$ cat config.mk
export PLATFORM = asap7
export DESIGN_NAME = unidade_controle
export DESIGN_NICKNAME = d
export VERILOG_FILES = /design/src/rtl/proc_pkg.sv /design/src/rtl/dec3to8.sv /design/src/rtl/unidade_controle.sv
export SDC_FILE = /design/constraint.sdc
export NUM_CORES = 1
export LEC_CHECK = 0
export BUFFER_PORTS_ARGS = -buffer_cell BUFx2_ASAP7_75t_R
export CAP_MARGIN = 20
export CELL_PAD_IN_SITES_DETAIL_PLACEMENT = 1
export CELL_PAD_IN_SITES_GLOBAL_PLACEMENT = 2
export CORE_MARGIN = 3
export CORE_UTILIZATION = 23
export CORNER = WC
export CTS_BUF_LIST = BUFx8_ASAP7_75t_R
export CTS_CLUSTER_DIAMETER = 8
export DETAILED_ROUTE_END_ITERATION = 16
export MAX_ROUTING_LAYER = M5
export PLACE_DENSITY_LB_ADDON = 0.1
export SLEW_MARGIN = 25
export SYNTH_ARGS = -nofsm -noshare
export SYNTH_HDL_FRONTEND = slang
export SYNTH_HIERARCHICAL = 1
export SYNTH_MINIMUM_KEEP_SIZE = 0
export SYNTH_SLANG_ARGS = --single-unit
$ cat constraint.sdc
# times in ps, capacitances in fF
create_clock -name Clock -period 420 [get_ports Clock]
set_input_delay 0 -clock Clock [delete_from_list [all_inputs] [get_ports Clock]]
set_output_delay 0 -clock Clock [all_outputs]
set_load 5 [all_outputs]
$ cat src/rtl/proc_pkg.sv
// Shared constants for the multicycle processor: opcodes, time steps,
// ALU operation codes and instruction-register field positions.
package proc_pkg;

  localparam logic [2:0] OP_MV  = 3'b000;
  localparam logic [2:0] OP_MVI = 3'b001;
  localparam logic [2:0] OP_ADD = 3'b010;
  localparam logic [2:0] OP_SUB = 3'b011;
  localparam logic [2:0] OP_AND = 3'b100;
  localparam logic [2:0] OP_OR  = 3'b101;

  localparam logic [1:0] T0 = 2'b00;
  localparam logic [1:0] T1 = 2'b01;
  localparam logic [1:0] T2 = 2'b10;
  localparam logic [1:0] T3 = 2'b11;

  localparam logic [1:0] ALU_ADD = 2'b00;
  localparam logic [1:0] ALU_SUB = 2'b01;
  localparam logic [1:0] ALU_AND = 2'b10;
  localparam logic [1:0] ALU_OR  = 2'b11;

  localparam int IR_OP_LSB = 6;
  localparam int IR_RX_LSB = 3;
  localparam int IR_RY_LSB = 0;

  function automatic logic [1:0] alu_of(input logic [2:0] op);
    case (op)
      OP_SUB:  alu_of = ALU_SUB;
      OP_AND:  alu_of = ALU_AND;
      OP_OR:   alu_of = ALU_OR;
      default: alu_of = ALU_ADD;
    endcase
  endfunction

endpackage

$ cat src/rtl/dec3to8.sv
// 3-to-8 one-hot decoder with enable; output is all zeros when disabled.
module dec3to8 (
  input  logic       en,
  input  logic [2:0] w,
  output logic [7:0] y
);

  always_comb begin
    y = '0;
    if (en) y[w] = 1'b1;
  end

endmodule

$ cat src/rtl/unidade_controle.sv
// Multicycle control unit: steps each instruction through T0..T3 and decodes
// the datapath strobes. Define CTRL_LOGIC_OPS_EN to enable and (100) / or (101).
module unidade_controle
  import proc_pkg::*;
#(
  parameter int NREG = 8,
  parameter int IW   = 9
) (
  input  logic            Clock,
  input  logic            Resetn,
  input  logic            Run,
  input  logic [IW-1:0]   IR,
  output logic            IRin,
  output logic [NREG-1:0] Rin,
  output logic [NREG-1:0] Rout,
  output logic            DINout,
  output logic            Gout,
  output logic            Ain,
  output logic            Gin,
  output logic [1:0]      AluOp,
  output logic            Done,
  output logic [1:0]      Tstep
);

  logic [1:0] tstep_q, tstep_d;
  logic [2:0] op, rx, ry, rout_sel;
  logic       is_alu, rin_en, rout_en;
  logic [7:0] rin_oh, rout_oh;

  assign op = IR[IR_OP_LSB +: 3];
  assign rx = IR[IR_RX_LSB +: 3];
  assign ry = IR[IR_RY_LSB +: 3];

`ifdef CTRL_LOGIC_OPS_EN
  assign is_alu = (op == OP_ADD) || (op == OP_SUB) || (op == OP_AND) || (op == OP_OR);
`else
  assign is_alu = (op == OP_ADD) || (op == OP_SUB);
`endif

  always_comb begin
    IRin     = 1'b0;
    rin_en   = 1'b0;
    rout_en  = 1'b0;
    rout_sel = ry;
    DINout   = 1'b0;
    Gout     = 1'b0;
    Ain      = 1'b0;
    Gin      = 1'b0;
    AluOp    = ALU_ADD;
    Done     = 1'b0;
    case (tstep_q)
      T0: IRin = Run & Resetn;  // gated so reset masks IRin even with Run high
      T1: begin
        if (is_alu) begin
          rout_en  = 1'b1;
          rout_sel = rx;
          Ain      = 1'b1;
        end else begin
          Done = 1'b1;
          case (op)
            OP_MV: begin
              rout_en = 1'b1;
              rin_en  = 1'b1;
            end
            OP_MVI: begin
              DINout = 1'b1;
              rin_en = 1'b1;
            end
            default: ;
          endcase
        end
      end
      T2: begin
        if (is_alu) begin
          rout_en = 1'b1;
          Gin     = 1'b1;
          AluOp   = alu_of(op);
        end else begin
          Done = 1'b1;  // only reachable if IR changes mid-instruction; recover to T0
        end
      end
      default: begin
        if (is_alu) begin
          Gout   = 1'b1;
          rin_en = 1'b1;
        end
        Done = 1'b1;
      end
    endcase
  end

  always_comb begin
    if (Done)              tstep_d = T0;
    else if (tstep_q == T0) tstep_d = Run ? T1 : T0;
    else                   tstep_d = tstep_q + 2'd1;
  end

  always_ff @(posedge Clock or negedge Resetn) begin
    if (!Resetn) tstep_q <= T0;
    else         tstep_q <= tstep_d;
  end

  dec3to8 u_dec_rin  (.en(rin_en),  .w(rx),       .y(rin_oh));
  dec3to8 u_dec_rout (.en(rout_en), .w(rout_sel), .y(rout_oh));

  assign Rin   = rin_oh[NREG-1:0];
  assign Rout  = rout_oh[NREG-1:0];
  assign Tstep = tstep_q;

endmodule

* After elaboration in Yosys (flattened, before gate mapping)
Cells that the tools add are included.
** Storage, ports and cells
- Register bits after elaboration :: 2
- Latch bits :: 0
- Memory bits (writable) :: 0
- ROM bits :: 0
- Bits of input ports :: 12
- Output and inout bits :: 26
- Logic and storage cells :: 53
- Memories :: 0
** Cells by class
- Add/sub/neg operators :: 1
- Multiply operators :: 0
- Div/mod/pow operators :: 0
- Order comparisons :: 4
- Equality and inequality tests :: 7
- Shift operators :: 0
- Mux-type cells :: 30
- Bitwise logic cells :: 1
- Reduce and logical (&&, ||, !) cells :: 9
** Operator list (count)
- 1-bit two-way mux :: 16
- 8-bit two-way mux :: 2
- 3-bit by 4-bit < comparator with 1-bit output (second input constant) :: 2
- 2-bit two-way mux :: 4
- 1-bit demux with 3-bit select :: 2
- 3-bit by 2-bit == test with 1-bit output (second input constant) :: 2
- 3-bit == test (second input constant) :: 2
- 3-bit by 1-bit greater-or-equal comparator with 1-bit output (second input constant) :: 2
- 3-bit two-way mux :: 2
- 1-bit case mux with 2 select lines :: 3
- 2-bit case mux with 3 select lines :: 1
- 2-bit OR reduction :: 3
- 3-bit by 1-bit == test with 1-bit output (second input constant) :: 1
- 3-bit logical NOT :: 1
- 3-bit OR reduction :: 1
- 2-bit by 1-bit adder with 2-bit output (second input constant) :: 1
- 2-bit by 1-bit == test with 1-bit output (second input constant) :: 1
- 2-bit == test (second input constant) :: 1
- 1-bit logical AND :: 2
- 2-bit logical NOT :: 1
- 1-bit bitwise AND :: 1
- 1-bit logical OR :: 1

* Logic depth before layout (Yosys ltp)
- Depth after elaboration :: 9
- Mapped depth :: 6
- Gate-level depth less buffers :: 5

* Modules after synthesis
The synthesis kept the hierarchy.
** Modules (own cells, without submodules)
- unidade_controle :: times used 1, cells each 39, area an instance 4.491 µm²
- dec3to8 :: times used 2, cells each 12, area an instance 1.181 µm²

* Worst setup path after synthesis
OpenSTA, ideal clock, no wires.
- Path kind :: reg2out
- From :: register tstep_q[1] (netlist: Tstep[1])
- To :: output Rout[2]
- Arrival :: 344.5 ps
- Required time :: 420.0 ps
- Slack :: 75.5 ps
- Stages on the path, launching flop included :: 7
- Path buffers :: 1
- Path through :: DFFASRHQNx1 > BUFx12f > INVx8 > OR4x1 > AO21x2 > INVx3 > AND4x2
** Between the ends
- Word-level cells in the longest chain between the ends :: 7
** RTL lines
- start, declared :: RTL line unidade_controle.sv:25 : logic [1:0] tstep_q, tstep_d;
- start signal, assigned :: RTL line unidade_controle.sv:100 : else tstep_q <= tstep_d;
- 2-bit by 1-bit == test with 1-bit output * :: RTL line unidade_controle.sv:51 : case (tstep_q)
- 3-bit two-way mux * :: RTL line unidade_controle.sv:51
- net rout_sel[0] :: RTL line unidade_controle.sv:26 : logic [2:0] op, rx, ry, rout_sel;
- 3-bit by 4-bit < comparator with 1-bit output (not written as such) or 3-bit by 1-bit greater-or-equal comparator with 1-bit output (tied branches) :: RTL line dec3to8.sv:10 : if (en) y[w] = 1'b1;
- 1-bit logical AND (not written as such) :: RTL line dec3to8.sv:10
- 1-bit two-way mux (not written as such) :: RTL line dec3to8.sv:10
- 1-bit demux with 3-bit select * :: RTL line dec3to8.sv:10
- 8-bit two-way mux * :: RTL line dec3to8.sv:10
- end, declared :: RTL line unidade_controle.sv:15 : output logic [NREG-1:0] Rout,
Mark *: on every way through the listed nets, which the timed path passes. The rest lies on a longest branch.

* Worst setup path in the final report
Ends and elaborated chain as after synthesis.

==> results.yml <==
die:
  die_y_um: 11.5
  die_x_um: 11.5
  row_count: 19
  core_um2: 27.7
  die_area_um2: 131
  ios: 38
  start_util: 0.247
power_and_ir_drop:
  ir_drop_mv: 2.62
  switching_share: 0.313
  pwr-share-comb: 0.432
  powerDensity_nw_per_um2: 3710
  p_int_mw: 0.0310
  clkPwrFrac: 0.478
  pwr-share-seq: 0.090
  p_leak_nw: 224
  p_switching_mw: 0.0142
grt:
  grt_pass1_vias: 760
  grt_pass1_wl_um: 425
  grt_overflow: 0
  grt_use_total: 0.0337
  grt_max_degree: 13
timing:
  rsz0062_at_grt: "true"
  max_slew.worst_pin.slew_ps: 93.6
  setup_viol: 0
  hold_violations: 0
  slew_viol_final: 0
  final.setup_skew_ps: 0.614
  post-route-min-period_ps: 419
  max_freq_ghz: 2.39
  slew_headroom: 0.707
  fin_crit_sh: 0.998
critical_path:
  ff2ff_path_depth: 5
  cp.required_ps: 420
  critPathArrivalTime_ps: 419
  start_kind: "flip-flop"
  worstPathMaxFanout: 6
  rrSetupSlack_ps: 69
  worstReg2RegEnd: "Tstep[1]$_DFF_PN0_"
  cp-end-kind: "output port"
  crit_type: "reg2out"
  timing.rr.start: "Tstep[1]$_DFF_PN0_"
synthesis:
  yosys_warnings: 34
  netlist_top_cells_area: "AND4x2 (29%), DFFASRHQNx1 (11%), AND3x1 (6.4%)"
  synth_top_area_share: 0.289
  synth_largest_area_cell: "AND4x2"
  yosys_register_bits: 2
  mappedNetlistArea_um2: 6.85
  syn_avg_cell_area_um2: 0.109
  synth.distinct_cells: 24
  ys_seq_area_frac: 0.111
  synthCells: 63
placed_design:
  portBuffers: 36
  hpwl_um: 242
  dpl.cell_count: 136
  place_congestion: 0.489
cts:
  cts.sinks: 2
  clockRootBuffer: "BUFx8"
  insertion_delay_ps: 57
  h-tree-depth: 1
  ctsLongestPathBuffers: 2
  clkTransAtPathRegs_ps: 12
  numCtsBuffers: 3
  cts_tree: "built"
hold_path:
  min_path_type: "in2async"
detailed_routing:
  drt_drc_violations_left: 0
  wl_um: 286
  vias: 799
  initialDrtViolationCount: 0
  wire_per_inst_um: 1.92
  avgViaCountPerCell: 5.36
  drt_pass1_iterations: 1
  ant_nets: 0
finish:
  nets: 125
  fill_cells: 220
  synthToLayoutAreaGrowth_pct: 78.5
  antennaDiodeCount: 0
  final_util: 0.442
  drive_gt1_frac: 0.829
  largest_reg_flops: 2
  final_cells: 149
outcome:
  status: "finished, final reports clean"
run:
  drv_cap: 0
-- timing repair --
action,in CTS,in global routing
resized for setup,30,4
endpoints found under the setup margin,16,12
cloned,0,0
endpoints found under the hold margin,3,0
hold buffers,5,0
setup buffers,2,3
pin swaps,8,6
-- power groups by stage --
| stage | sequential (mW) | combinational [mW] | clock (mW) |
|---|---|---|---|
| CTS | 0.00406 | 0.0190 | 0.0219 |
| global placement | 0.00410 | 0.0173 | 0 |
| global route | 0.00412 | 0.0206 | 0.0223 |
| finish | 0.00409 | 0.0196 | 0.0217 |
| floorplan | 0.00382 | 0.0136 | 0 |
| detailed placement | 0.00410 | 0.0173 | 0 |
-- area by class of cell --
class	count	area (um2)	area share
multi-input cells	43	4.74	0.387
repair buffers	48	4.21	0.344
well taps	38	1.11	0.0906
flip-flops and latches	2	0.758	0.0620
inverters	12	0.758	0.0620
clock buffers	3	0.525	0.0429
tie cells	3	0.131	0.0107
-- how the worst max path moves through the flow --
stage                                   from       to  slack (ps)  depth (start not counted)
final                     Tstep[1]$_DFF_PN0_  Rout[2]           1                          6
after global routing      Tstep[1]$_DFF_PN0_  Rout[6]          -9                          6
after CTS                 Tstep[1]$_DFF_PN0_  Rout[6]          -7                          6
after detailed placement  Tstep[1]$_DFF_PN0_  Rout[2]          40                          6
after global placement    Tstep[1]$_DFF_PN0_  Rout[2]          41                          6
after floorplan           Tstep[1]$_DFF_PN0_  Rout[2]          76                          6
-- cells by family (layout without fill, tap and decap cells) --
| kind of cell | after synthesis | count (layout) | synth area share |
|---|---|---|---|
| other | 2 | 3 | 0.0128 |
| and+or+nand+nor | 34 | 34 | 0.526 |
| adders and majority gates | 1 | 1 | 0.0191 |
| AOI/OAI and AO/OA | 6 | 6 | 0.0915 |
| buffers and inverters | 16 | 63 | 0.194 |
| xor gates and xnor gates | 2 | 2 | 0.0468 |
| DFF | 2 | 2 | 0.111 |
-- cell usage in the layout, fill, tap and decap left out --
cell type and count:
AND2x2 1, BUFx3 9, AND4x2 17, AO21x2 3, AND3x2 4, INVx2 5, BUFx6f 8, OA211x2 1
DFFASRHQNx1 2, OA21x2 2, AND2x4 2, XOR2x2 2, INVx8 1, OR4x1 1, NOR2x1 3, TIELOx1 1
BUFx8 3, MAJx2 1, NAND2x1 1, BUFx2 31, INVx1 4, TIEHIx1 2, AND3x1 5, INVx3 2
-- metrics by stage --
| stage | power (mW) | setup slack (ps) | hold slack (ps) | area [um2] | setup TNS, ps |
|---|---|---|---|---|---|
| finish | 0.0454 | 0.973 | 2.73 | 12.2 | 0 |
| global route | 0.0470 | -8.99 | 5.87 | 12.2 | -49.1 |
| CTS | 0.0449 | -7.50 | 2.37 | 11.9 | -40.0 |
| detailed placement | 0.0214 | 39.8 | -5.90 | 10.2 | 0 |
| global placement | 0.0214 | 41.3 | -5.74 | 10.2 | 0 |
| floorplan | 0.0174 | 75.5 | -28.2 | 6.90 | 0 |
-- synthesized netlist by cell type --
cell / count
BUFx2: 1
BUFx12f: 1
NAND2x1: 1
DFFASRHQNx1: 2
BUFx6f: 1
AND2x4: 1
INVx2: 5
AND3x1: 5
BUFx3: 1
OR4x1: 1
AND3x2: 4
INVx8: 1
AND4x2: 17
OA211x2: 1
INVx3: 2
TIELOx1: 1
AO21x2: 3
INVx1: 4
OA21x2: 2
MAJx2: 1
XOR2x2: 2
TIEHIx1: 1
AND2x2: 2
NOR2x1: 3
-- metal layers --
layer,GRT usage,wire length [um],part of all wire
M7,-,0,0
M6,-,0,0
M5,0.0171,19,0.066
M4,0.0259,52,0.18
M3,0.0398,107,0.37
M2,0.0477,108,0.38
-- critical path, cell delays in order, from the launching register on --
cell	delay, ps
DFFASRHQNx1	116
INVx8	19
OR4x1	67
AO21x2	57
INVx2	17
AND4x2	54
BUFx6f	30
Power figures use the tool's default switching activity.
